`src/rtl/ace_mem_pkg.sv`:
```
// Shared definitions for the ACE memory arbiter: FSM state encoding, port ids,
// the default error read-back word and the address legality rule.
// No ports (package).
package ace_mem_pkg;

  typedef enum logic [2:0] {
    ST_IDLE  = 3'd0,
    ST_ISSUE = 3'd1,
    ST_WAIT  = 3'd2,
    ST_DONE  = 3'd3,
    ST_FLUSH = 3'd4
  } state_e;

  typedef enum logic {
    PORT_FETCH = 1'b0,
    PORT_DATA  = 1'b1
  } port_e;

  localparam logic [31:0] ERR_DATA_DEFAULT = 32'hDEADBEEF;

  // An access is legal when it is halfword aligned and every bit at or above
  // limit_bits is zero (the SRAM behind io_ctrl only decodes the low bits).
  function automatic logic addr_legal(input logic [31:0] addr, input int unsigned limit_bits);
    logic [31:0] w_hi;
    w_hi = addr >> limit_bits;
    return (addr[0] == 1'b0) && (w_hi == 32'd0);
  endfunction

endpackage

```
`src/rtl/mem_rr_pick.sv`:
```
// Two-way round-robin picker between the fetch and data ports.
// Ports: i_fetch_req, i_data_req (request levels), i_last_grant (port id of the
//        previous grant) -> o_grant (port id to serve), o_vld (any request present).
module mem_rr_pick
  import ace_mem_pkg::*;
(
  input  logic i_fetch_req,
  input  logic i_data_req,
  input  logic i_last_grant,
  output logic o_grant,
  output logic o_vld
);

  always_comb begin
    o_vld   = i_fetch_req | i_data_req;
    o_grant = PORT_FETCH;
    if (i_fetch_req && i_data_req) begin
      // Tie: the port that did not win last time goes first.
      o_grant = (i_last_grant == PORT_DATA) ? PORT_FETCH : PORT_DATA;
    end else if (i_data_req) begin
      o_grant = PORT_DATA;
    end
  end

endmodule

```
`src/rtl/mem_arbiter.sv`:
```
// Arbitrates the fetch (read-only) and data (read/write) ports of the core onto
// the single strobe/ack memory bus of io_ctrl, with address checking and a
// timeout that recovers from a stalled SRAM controller.
// Ports: clk/reset; fetch port i_req/i_addr -> i_ack/i_rdata/i_err;
//        data port d_req/d_we/d_addr/d_wdata -> d_ack/d_rdata/d_err;
//        memory bus mem_read/mem_write/mem_addr/mem_write_data <- mem_ack/mem_read_data.
// All outputs are registered.
module mem_arbiter
  import ace_mem_pkg::*;
#(
  parameter int          TIMEOUT_CYCLES  = 64,
  parameter int          ADDR_LIMIT_BITS = 20,
  parameter logic [31:0] ERR_DATA        = ERR_DATA_DEFAULT
) (
  input  logic        clk,
  input  logic        reset,
  // fetch port
  input  logic        i_req,
  input  logic [31:0] i_addr,
  output logic        i_ack,
  output logic [31:0] i_rdata,
  output logic        i_err,
  // data port
  input  logic        d_req,
  input  logic        d_we,
  input  logic [31:0] d_addr,
  input  logic [31:0] d_wdata,
  output logic        d_ack,
  output logic [31:0] d_rdata,
  output logic        d_err,
  // io_ctrl memory bus
  output logic        mem_read,
  output logic        mem_write,
  output logic [31:0] mem_addr,
  output logic [31:0] mem_write_data,
  input  logic        mem_ack,
  input  logic [31:0] mem_read_data
);

  localparam int                CNT_W    = (TIMEOUT_CYCLES > 1) ? $clog2(TIMEOUT_CYCLES) : 1;
  localparam logic [CNT_W-1:0] CNT_LAST = CNT_W'(TIMEOUT_CYCLES - 1);

  state_e            r_state;
  state_e            w_next_state;

  logic              r_last_grant;
  logic              r_port;
  logic              r_we;
  logic              r_flush;
  logic [CNT_W-1:0]  r_cnt;

  logic              r_i_ack;
  logic [31:0]       r_i_rdata;
  logic              r_i_err;
  logic              r_d_ack;
  logic [31:0]       r_d_rdata;
  logic              r_d_err;
  logic              r_mem_read;
  logic              r_mem_write;
  logic [31:0]       r_mem_addr;
  logic [31:0]       r_mem_wdata;

  logic              w_pick_vld;
  logic              w_pick_port;
  logic [31:0]       w_req_addr;
  logic [31:0]       w_req_wdata;
  logic              w_req_we;
  logic              w_req_legal;
  logic              w_timeout;

  logic              w_rsp_vld;
  logic              w_rsp_port;
  logic [31:0]       w_rsp_data;
  logic              w_rsp_err;
  logic              w_mem_read_n;
  logic              w_mem_write_n;
  logic [31:0]       w_mem_addr_n;
  logic [31:0]       w_mem_wdata_n;
  logic              w_flush_n;
  logic [CNT_W-1:0]  w_cnt_n;

  mem_rr_pick u_pick (
    .i_fetch_req  (i_req),
    .i_data_req   (d_req),
    .i_last_grant (r_last_grant),
    .o_grant      (w_pick_port),
    .o_vld        (w_pick_vld)
  );

  // Request fields of whichever port the picker chose this cycle.
  assign w_req_addr  = (w_pick_port == PORT_DATA) ? d_addr : i_addr;
  assign w_req_we    = (w_pick_port == PORT_DATA) && d_we;
  assign w_req_wdata = w_req_we ? d_wdata : 32'd0;
  assign w_req_legal = addr_legal(w_req_addr, ADDR_LIMIT_BITS);

  // The same counter times both WAIT and FLUSH; it is cleared on entry to each.
  assign w_timeout   = (r_cnt == CNT_LAST);

  // ---------------------------------------------------------------- state register
  always_ff @(posedge clk or posedge reset) begin
    if (reset) begin
      r_state <= ST_IDLE;
    end else begin
      r_state <= w_next_state;
    end
  end

  // ---------------------------------------------------------------- next state
  always_comb begin
    w_next_state = r_state;
    case (r_state)
      ST_IDLE:  if (w_pick_vld) w_next_state = w_req_legal ? ST_ISSUE : ST_DONE;
      ST_ISSUE: w_next_state = ST_WAIT;
      ST_WAIT:  if (mem_ack || w_timeout) w_next_state = ST_DONE;
      ST_DONE:  w_next_state = r_flush ? ST_FLUSH : ST_IDLE;
      ST_FLUSH: if (mem_ack || w_timeout) w_next_state = ST_IDLE;
      default:  w_next_state = ST_IDLE;
    endcase
  end

  // ---------------------------------------------------------------- output / datapath next values
  // Everything here is the value the output registers take at the next edge,
  // so a response computed while leaving WAIT is visible during DONE.
  always_comb begin
    w_rsp_vld     = 1'b0;
    w_rsp_port    = r_port;
    w_rsp_data    = 32'd0;
    w_rsp_err     = 1'b0;
    w_mem_read_n  = 1'b0;
    w_mem_write_n = 1'b0;
    w_mem_addr_n  = 32'd0;
    w_mem_wdata_n = 32'd0;
    w_flush_n     = r_flush;
    w_cnt_n       = '0;
    case (r_state)
      ST_IDLE: begin
        if (w_pick_vld) begin
          w_flush_n = 1'b0;
          if (w_req_legal) begin
            w_mem_read_n  = ~w_req_we;
            w_mem_write_n = w_req_we;
            w_mem_addr_n  = w_req_addr;
            w_mem_wdata_n = w_req_wdata;
          end else begin
            // Illegal address: answer straight away, never touch the bus.
            w_rsp_vld  = 1'b1;
            w_rsp_port = w_pick_port;
            w_rsp_data = ERR_DATA;
            w_rsp_err  = 1'b1;
          end
        end
      end
      ST_ISSUE: begin
        w_mem_addr_n  = r_mem_addr;
        w_mem_wdata_n = r_mem_wdata;
      end
      ST_WAIT: begin
        if (mem_ack) begin
          w_rsp_vld  = 1'b1;
          w_rsp_data = r_we ? 32'd0 : mem_read_data;
        end else if (w_timeout) begin
          // io_ctrl may still answer later; FLUSH swallows that stale ack.
          w_rsp_vld  = 1'b1;
          w_rsp_data = ERR_DATA;
          w_rsp_err  = 1'b1;
          w_flush_n  = 1'b1;
        end else begin
          w_mem_addr_n  = r_mem_addr;
          w_mem_wdata_n = r_mem_wdata;
          w_cnt_n       = r_cnt + CNT_W'(1);
        end
      end
      ST_DONE: begin
        w_cnt_n = '0;
      end
      ST_FLUSH: begin
        if (mem_ack || w_timeout) begin
          w_flush_n = 1'b0;
        end else begin
          w_cnt_n = r_cnt + CNT_W'(1);
        end
      end
      default: begin
        w_flush_n = 1'b0;
      end
    endcase
  end

  // ---------------------------------------------------------------- registers
  always_ff @(posedge clk or posedge reset) begin
    if (reset) begin
      r_last_grant <= PORT_DATA;
      r_port       <= PORT_FETCH;
      r_we         <= 1'b0;
      r_flush      <= 1'b0;
      r_cnt        <= '0;
      r_i_ack      <= 1'b0;
      r_i_rdata    <= 32'd0;
      r_i_err      <= 1'b0;
      r_d_ack      <= 1'b0;
      r_d_rdata    <= 32'd0;
      r_d_err      <= 1'b0;
      r_mem_read   <= 1'b0;
      r_mem_write  <= 1'b0;
      r_mem_addr   <= 32'd0;
      r_mem_wdata  <= 32'd0;
    end else begin
      if ((r_state == ST_IDLE) && w_pick_vld) begin
        r_port       <= w_pick_port;
        r_last_grant <= w_pick_port;
        r_we         <= w_req_we;
      end
      r_flush     <= w_flush_n;
      r_cnt       <= w_cnt_n;
      r_i_ack     <= w_rsp_vld && (w_rsp_port == PORT_FETCH);
      r_i_rdata   <= (w_rsp_vld && (w_rsp_port == PORT_FETCH)) ? w_rsp_data : 32'd0;
      r_i_err     <= w_rsp_vld && (w_rsp_port == PORT_FETCH) && w_rsp_err;
      r_d_ack     <= w_rsp_vld && (w_rsp_port == PORT_DATA);
      r_d_rdata   <= (w_rsp_vld && (w_rsp_port == PORT_DATA)) ? w_rsp_data : 32'd0;
      r_d_err     <= w_rsp_vld && (w_rsp_port == PORT_DATA) && w_rsp_err;
      r_mem_read  <= w_mem_read_n;
      r_mem_write <= w_mem_write_n;
      r_mem_addr  <= w_mem_addr_n;
      r_mem_wdata <= w_mem_wdata_n;
    end
  end

  assign i_ack          = r_i_ack;
  assign i_rdata        = r_i_rdata;
  assign i_err          = r_i_err;
  assign d_ack          = r_d_ack;
  assign d_rdata        = r_d_rdata;
  assign d_err          = r_d_err;
  assign mem_read       = r_mem_read;
  assign mem_write      = r_mem_write;
  assign mem_addr       = r_mem_addr;
  assign mem_write_data = r_mem_wdata;

endmodule

```
`config.mk`:
```
export PLATFORM = ihp-sg13g2
export DESIGN_NAME = mem_arbiter
export DESIGN_NICKNAME = d
export VERILOG_FILES = /design/src/rtl/ace_mem_pkg.sv /design/src/rtl/mem_rr_pick.sv /design/src/rtl/mem_arbiter.sv
export SDC_FILE = /design/constraint.sdc
export NUM_CORES = 1
export LEC_CHECK = 0
export CORE_ASPECT_RATIO = 1.25
export CORE_MARGIN = 35
export CORE_UTILIZATION = 55
export CTS_CLUSTER_SIZE = 6
export DETAILED_ROUTE_END_ITERATION = 8
export DONT_BUFFER_PORTS = 1
export HOLD_SLACK_MARGIN = 0.03
export PLACE_DENSITY_LB_ADDON = 0.3
export SETUP_SLACK_MARGIN = 0.5
export SLEW_MARGIN = 30
export SYNTH_ARGS = -nofsm -noshare
export SYNTH_HDL_FRONTEND = slang
export SYNTH_SLANG_ARGS = --single-unit
```
`constraint.sdc`:
```
create_clock -name clk -period 3.35 [get_ports clk]
set_input_delay 1.005 -clock clk [delete_from_list [all_inputs] [get_ports clk]]
set_output_delay 1.005 -clock clk [all_outputs]
set_load 0.02 [all_outputs]
```
# == Word level (Yosys, flattened, before mapping) ==
# Index checks and enable logic that the tools add are counted.
# word_totals
elab_cells,101
output_inout_bits,134
in_bits,134
register_bits,147
# classes
eq_ne,11
addsub,1
reduce_logical,15
n_bitwise,6
n_mux,52
# op_table
operator,count
32-bit 2-to-1 mux,15
32-bit one-hot mux with 3 select lines,2
32-bit one-hot mux with 2 select lines,1
32-bit zero test,1
1-bit 2-to-1 mux,21
6-bit 2-to-1 mux,3
3-bit one-hot mux with 5 select lines,1
3-bit 2-to-1 mux,4
6-bit one-hot mux with 2 select lines,1
2-bit inequality test (second input constant),5
1-bit logical AND,8
6-bit by 1-bit adder with 6-bit output (second input constant),1
3-bit by 2-bit == test with 1-bit output (second input constant),2
6-bit == test (second input constant),1
1-bit inverter,5
5-bit AND reduction,1
1-bit one-hot mux with 2 select lines,2
1-bit one-hot mux with 4 select lines,1
3-bit by 1-bit == test with 1-bit output (second input constant),1
3-bit == test (second input constant),1
3-bit zero test,1
3-bit inequality test (second input constant),1
3-bit AND reduction,1
2-bit 2-to-1 mux,1
4 further kinds,4

# == Logic depth before layout (Yosys ltp) ==
# Gate-level depths: netlist (run 1).
# logic_depth
ltp_word,11
mapped_depth,9
ltp_nobuf,5

# == By module ==
# A second synthesis (run 1) with hierarchy kept.
# unflattened
hier_cells,542
area_unflattened_um2,10316.6
# modules_own_cells
mod,instances,area_each_um2,cells_per_inst,seq_area_each_um2
mem_arbiter,1,10293.0,539,6564.5
mem_rr_pick,1,23.6,3,0.0

# == Least setup slack after synthesis (run 1) ==
# No wires, ideal clock.
# synth_timing
path_kind,input to register
from,in d_addr[23]
to,reg r_mem_wdata[0] (netlist: mem_write_data[0])
setup_ns,0.128
arrival_time_ns,1.775
n_path_buf,2
cell_stages,6
path_slack_ns,1.447
cell_sequence,nor4_1 nand4_1 or2_1 buf_2 buf_2 o21ai_1
# synth_between
elab_chain_cells,6
# synth_lines
element,line,text
from (decl),mem_arbiter.sv:26,"input logic [31:0] d_addr,"
32-bit 2-to-1 mux,mem_arbiter.sv:91,assign w_req_addr = (w_pick_port == PORT_DATA) ? d_addr : i_addr;
32-bit zero test,ace_mem_pkg.sv:26,return (addr[0] == 1'b0) && (w_hi == 32'd0);
1-bit logical AND,ace_mem_pkg.sv:26,
32-bit 2-to-1 mux,mem_arbiter.sv:139,if (w_req_legal) begin
32-bit 2-to-1 mux,mem_arbiter.sv:137,if (w_pick_vld) begin
32-bit one-hot mux with 3 select lines,mem_arbiter.sv:135,case (r_state)
to (signal assigned),mem_arbiter.sv:224,r_mem_wdata <= w_mem_wdata_n;
to (decl),mem_arbiter.sv:61,logic [31:0] r_mem_wdata;
# Every way passes these cells.
# A chain may end at the register's enable or synchronous reset.

# == Worst setup path in the final report (run 1) ==
# layout_timing
from,in d_addr[23]
to,reg r_mem_wdata[25] (netlist: mem_write_data[25])
# The elaborated chain is that of the path after synthesis.

==> impl_metrics.ini, run 1 <==
[cts]
clock_latency_ns = 0.36
cts_buffers = 49
cts_resized = 0
clk_pin_slew_worst_paths_ns = 0.02
cts_setup_buffers = 0
clockBufferDepth = 3
cts_tree = done
cts_root_buf = buf_8
cts_max_level = 5
cts_hold_buf = 0
clock-sinks = 134

[sta]
rsz0062_at_grt = no
hold_viol_final = 0
fin_crit_sh_pct = 62.5
post-route-min-period_ns = 2.09
drv_slew = 0
skew_ns = 0.00945
tns_ns = 0
relSlewSlack_pct = 80.3
clock.fmax_mhz = 478
finalSetupViolCount = 0
max_slew.worst_pin.slew_ns = 0.495
drv_fanout = 1

[global_routing]
grt_pass1_wl_um = 38900
grt_pass1_vias = 4330
overflow = 0
grtUsageTotal_pct = 8.19
grt_max_degree = 17
antenna_found_initial = 0

[route]
routedWlPerCell_um = 43.1
via_per_inst = 6.60
via_count = 4328
drt-total-wl_um = 28300
antenna_left = 0
drt-initial-drc-count = 334
firstDrtPassIters = 4
drc_errors = 0

[critical_path]
slowest_stage = nand4_1
crit_chain = nor4_1 > nand4_1 > or2_1 > buf_2 > buf_1 > buf_1 > o21ai_1
crit_type = in2reg
required_ns = 3.57
crit_fanout = 8
cpMostUsedCell = buf_1
worstPathArrival_ns = 2.31
r2r_slack_ns = 1.28
max_stage_delay_ns = 0.34
critPathCaptureType = flip-flop
cp-start-kind = input pin

[logic_synthesis]
syn_area_um2 = 10900
ys_seq_area_share_pct = 60.0
syn-instance-count = 573
ys_ff_latch = 134
yosysWarningCount = 1
ys_types = 34
syn_avg_cell_area_um2 = 19.1

[layout]
multi_input_comb_area_um2 = 3420
antenna_cells = 0
syn_to_final_growth_pct = 13.2
final_layout_size_suffix_gt1_share_pct = 16.9
fin_nets = 786
regArea_um2 = 6560
fillers = 852

[power]
p_per_area_nw_per_um2 = 428
ir_drop_v = 0.00501
power_mw = 5.30
power_leakage_nw = 510

[floorplan]
n_tap_cell = 0
die_y_um = 228
core_area_um2 = 19000
initial_utilization_pct = 57.6
fp-row-count = 40
dieArea_um2 = 44700
ioPinCount = 268
die_x_um = 196

[run_status]
status = finished, violations left
violations = fanout limit

[placement]
dp_hpwl_um = 23600
numPortBuffers = 0
finalWeightedCongestion = 0.646

[flow_run]
cap_viol_max_count = 0

[hold_path]
hp-class = reg2reg
flip-flops by register name, indices dropped and copies added (netlist names), 3 cells and up:
signal          cells
mem_addr           19
r_state             3
i_rdata            32
d_rdata            32
mem_write_data     32
r_cnt               6
placed cells by master (no fill, tap or decap), types with 2 or more instances in the layout:
cell type    n
xnor2_1      2
buf_16      16
inv_1       45
tielo       13
a22oi_1     19
nor2b_1      2
nor3_1       3
nand2_1     63
buf_8       34
buf_1       72
nand2_2      2
and3_1      19
nor4_1       4
a21oi_1     21
buf_2        2
or2_1       46
and2_1       3
dfrbpq_1   134
nand2b_1     5
o21ai_1     61
nand4_1      6
xor2_1       2
a21o_1       4
a21oi_2     51
nor2_1      15
nand3_1      3
cell families after synthesis:
kind of cell	share of synthesized area, %
buffers and inverters	8.75
XOR/XNOR	0.530
other	0.0663
multiplexers	0.166
AND/OR/NAND/NOR	14.6
flip-flops	60.0
AO/OA/AOI/OAI	15.9
synth_stat cells, drive strengths merged:
| master | instances | area share, % |
|---|---|---|
| inv | 40 | 2.0 |
| nor4 | 5 | 0.60 |
| a21oi | 72 | 8.5 |
| tielo | 1 | 0.066 |
| nand3 | 3 | 0.25 |
| nor2 | 16 | 1.1 |
| or3 | 1 | 0.12 |
| and4 | 1 | 0.13 |
| and3 | 19 | 2.2 |
| dfrbpq | 134 | 60 |
| a21o | 4 | 0.46 |
| nand2b | 6 | 0.55 |
| nand2 | 65 | 4.4 |
| nor2b | 2 | 0.17 |
| a22oi | 19 | 1.9 |
| mux2 | 1 | 0.17 |
| o21ai | 61 | 5.1 |
| nand4 | 6 | 0.60 |
| and2 | 3 | 0.25 |
| or2 | 47 | 3.9 |
| xnor2 | 2 | 0.27 |
| xor2 | 2 | 0.27 |
| buf | 59 | 6.8 |
| nor3 | 4 | 0.40 |
cell type report:
cell class,count,area share [%]
inverter,40,1.77
clock inverter,6,0.263
multi-input combinational,339,27.6
clock buffer,49,12.1
tie,13,0.761
timing repair buffer,75,4.55
sequential,134,52.9
final timing paths:
| check | depth (start not counted) | endpoint | from |
|---|---|---|---|
| setup / recovery | 7 | mem_write_data[25]$_DFFE_PP0P_ | d_addr[23] |
| hold / removal | 2 | r_cnt[5]$_DFF_PP0_ | r_cnt[5]$_DFF_PP0_ |
| setup reg to reg | 7 | d_rdata[8]$_DFF_PP0_ | r_cnt[0]$_DFF_PP0_ |
| hold reg to reg | 2 | r_cnt[5]$_DFF_PP0_ | r_cnt[5]$_DFF_PP0_ |
| max in group asynchronous | 4 | d_rdata[30]$_DFF_PP0_ | reset |
| min in group asynchronous | 1 | d_rdata[1]$_DFF_PP0_ | reset |
per-layer routing:
layer   global-route usage [%]  vias to the layer above  wire length [um]
Metal5                       0                        -                 2
Metal4                  0.0875                        2               786
Metal3                    12.7                      117             12300
Metal2                    20.9                     2060             15100
Metal1                       -                     2149                 -
metrics by stage:
| step | util [%] | area, um2 | setup slack, ns | hold WS [ns] | cells |
|---|---|---|---|---|---|
| global placement | 57.1 | 10900 | 0.893 | 0.271 | 601 |
| detailed placement | 57.1 | 10900 | 0.866 | 0.276 | 601 |
| global route | 65.2 | 12400 | 1.07 | 0.301 | 656 |
| floorplan | - | 11000 | 0.966 | 0.262 | 585 |
| CTS | 65.2 | 12400 | 1.23 | 0.282 | 656 |
| finish | 65.2 | 12400 | 1.26 | 0.278 | 656 |
power breakdown:
group	total, mW	internal (mW)	switching (mW)
Sequential	2.71	2.49	0.216
Combinational	0.607	0.215	0.392
Clock	1.99	1.42	0.572
critical path, delay by kind of cell:
kind | cells | cell delay (ns)
buffers and inverters | 3 | 0.43
AND/OR/NAND/NOR | 3 | 0.75
AO/OA/AOI/OAI | 1 | 0.12
No activity file was read; power rests on OpenSTA's default activity.
==> run 2: changes to the inputs <==
==> constraint.sdc (replaced) <==
create_clock -name clk -period 1.9 [get_ports clk]
set_input_delay 0.57 -clock clk [delete_from_list [all_inputs] [get_ports clk]]
set_output_delay 0.57 -clock clk [all_outputs]
set_load 0.02 [all_outputs]
==> run 2 against run 1 <==
Against the previous run: the flow still finishes with violations (fanout limit); highest routed layer unchanged; clock power up 77%; critical path depth decreased by 1; worst setup slack worse by 0.70 ns; largest cell class unchanged.
==> impl_metrics.ini, run 2 (synthesis gave the netlist of run 1 again) <==
[power]
power_mw = 9.43
power_leakage_nw = 495
p_per_area_nw_per_um2 = 742
ir_drop_v = 0.00908

[critical_path]
r2r_slack_ns = 0.56
crit_fanout = 8
critPathCaptureType = flip-flop
required_ns = 2.14
cp-start-kind = flip-flop
max_stage_delay_ns = 0.23
worstRegToRegCells = 6
cp_num_cells = 6
worst-path-buf-inv = 2
worstPathArrival_ns = 1.58
crit_chain = nor3_2 > and3_1 > buf_2 > and2_2 > buf_1 > or2_1
critPathTopFamily = simple AND/OR/NAND/NOR gates
slowest_stage = dfrbpq_1
crit_type = reg2reg

[sta]
drv_slew = 0
clock.fmax_mhz = 747
timing.final.ws_setup_ns = 0.562
max_slew.worst_pin.slew_ns = 0.243
rsz0062_at_grt = yes
fin_crit_sh_pct = 70.4
hold_viol_final = 0
relSlewSlack_pct = 90.3
post-route-min-period_ns = 1.34
skew_ns = 0.00555
tns_ns = 0
finalSetupViolCount = 0
drv_fanout = 1

[floorplan]
die_x_um = 196
initial_utilization_pct = 57.6
fp-row-count = 40
ioPinCount = 268
core_area_um2 = 19000
dieArea_um2 = 44700
n_tap_cell = 0
die_y_um = 228

[cts]
cts_hold_buf = 0
cts_tree = done
cts_root_buf = buf_8
cts_max_level = 5
clk_pin_slew_worst_paths_ns = 0.03
clockBufferDepth = 3
cts_buffers = 49
clock-sinks = 134
clock_latency_ns = 0.36

[hold_path]
hold_depth = 2
hp-class = reg2reg

[layout]
fin_nets = 806
fillers = 843
final_common_cell = dfrbpq_1
multi_input_comb_area_um2 = 3460
regArea_um2 = 6570
syn_to_final_growth_pct = 16.1
finalNonFillerCells = 676
antenna_cells = 0
final_layout_size_suffix_gt1_share_pct = 22.5
final_cell_mix = dfrbpq_1 (131), nand2_1 (62), buf_1 (62)

[route]
antenna_left = 0
via_count = 4415
dr_wl_metal3_um = 12500
via_per_inst = 6.53
firstDrtPassIters = 4
routedWlPerCell_um = 43.1
drc_errors = 0
drt-total-wl_um = 29100
metal2_length_um = 15700
drt-initial-drc-count = 368
wl_metal4_um = 890

[run_status]
status = finished, violations left
violations = fanout limit

[global_routing]
grtUsageTotal_pct = 8.42
grt_max_degree = 17
antenna_found_initial = 0
grt_pass1_vias = 4413
grt_pass1_wl_um = 39800
overflow = 0

[flow_run]
cap_viol_max_count = 0

[placement]
dp_slack_ns = 0.0936
dp_hpwl_um = 23900
numPortBuffers = 0
place_inst = 611
finalWeightedCongestion = 0.637
==> run 2: changes by cell type in the layout (fill, tap and decap cells not counted), sizes merged <==
cell  previous run  this run
buf            124       144
==> run 2: report_power, final <==
group | switching, mW | internal, mW
Clock | 1.02 | 2.50
Sequential | 0.380 | 4.40
Combinational | 0.701 | 0.438
==> run 2: final timing paths <==
path                                         from               endpoint
max reg2reg                r_state[2]$_DFFE_PP0P_  d_rdata[11]$_DFF_PP0_
max in group asynchronous                   reset        i_ack$_DFF_PP0_
min                            r_cnt[5]$_DFF_PP0_     r_cnt[5]$_DFF_PP0_
min in group asynchronous                   reset     r_cnt[3]$_DFF_PP0_
min reg2reg                    r_cnt[5]$_DFF_PP0_     r_cnt[5]$_DFF_PP0_
max                        r_state[2]$_DFFE_PP0P_  d_rdata[11]$_DFF_PP0_
==> run 2: repair_timing <==
item                                    CTS  global route
endpoints found under the setup margin   67           106
pin swaps                                 2             7
resized for setup                        15            19
setup buffers                             2             8
endpoints found under the hold margin     0             0
==> run 2: final cells by class <==
cell class                      instances  area share (%)
Clock buffer                           49            11.8
Clock inverter                          6           0.257
Inverter                               40            1.75
Multi-Input combinational cell        339            27.2
Sequential cell                       134            51.7
Tie cell                               13           0.742
Timing Repair Buffer                   95            6.53
==> run 2: worst register-to-register path: stages (launching register included) <==
cell and delay [ns]:
dfrbpq_1 0.23, nor3_2 0.16, and3_1 0.18, buf_2 0.14, and2_2 0.20, buf_1 0.19
or2_1 0.12
==> run 2: per-stage QoR <==
step / hold WS (ns) / cell area [um2] / utilization, %
floorplan: 0.262 / 11300 / -
global placement: 0.273 / 11000 / 57.9
detailed placement: 0.277 / 11000 / 57.9
CTS: 0.265 / 12600 / 66.3
global route: 0.257 / 12700 / 66.9
finish: 0.281 / 12700 / 66.9
==> run 2: routing by layer <==
metal	share of wire, %	vias to the layer above	global-route usage (%)
Metal2	54	2111	21.4
Metal3	43	109	12.8
Metal4	3.1	2	0.302
Metal5	0.062	-	0
Metal1	-	2193	-
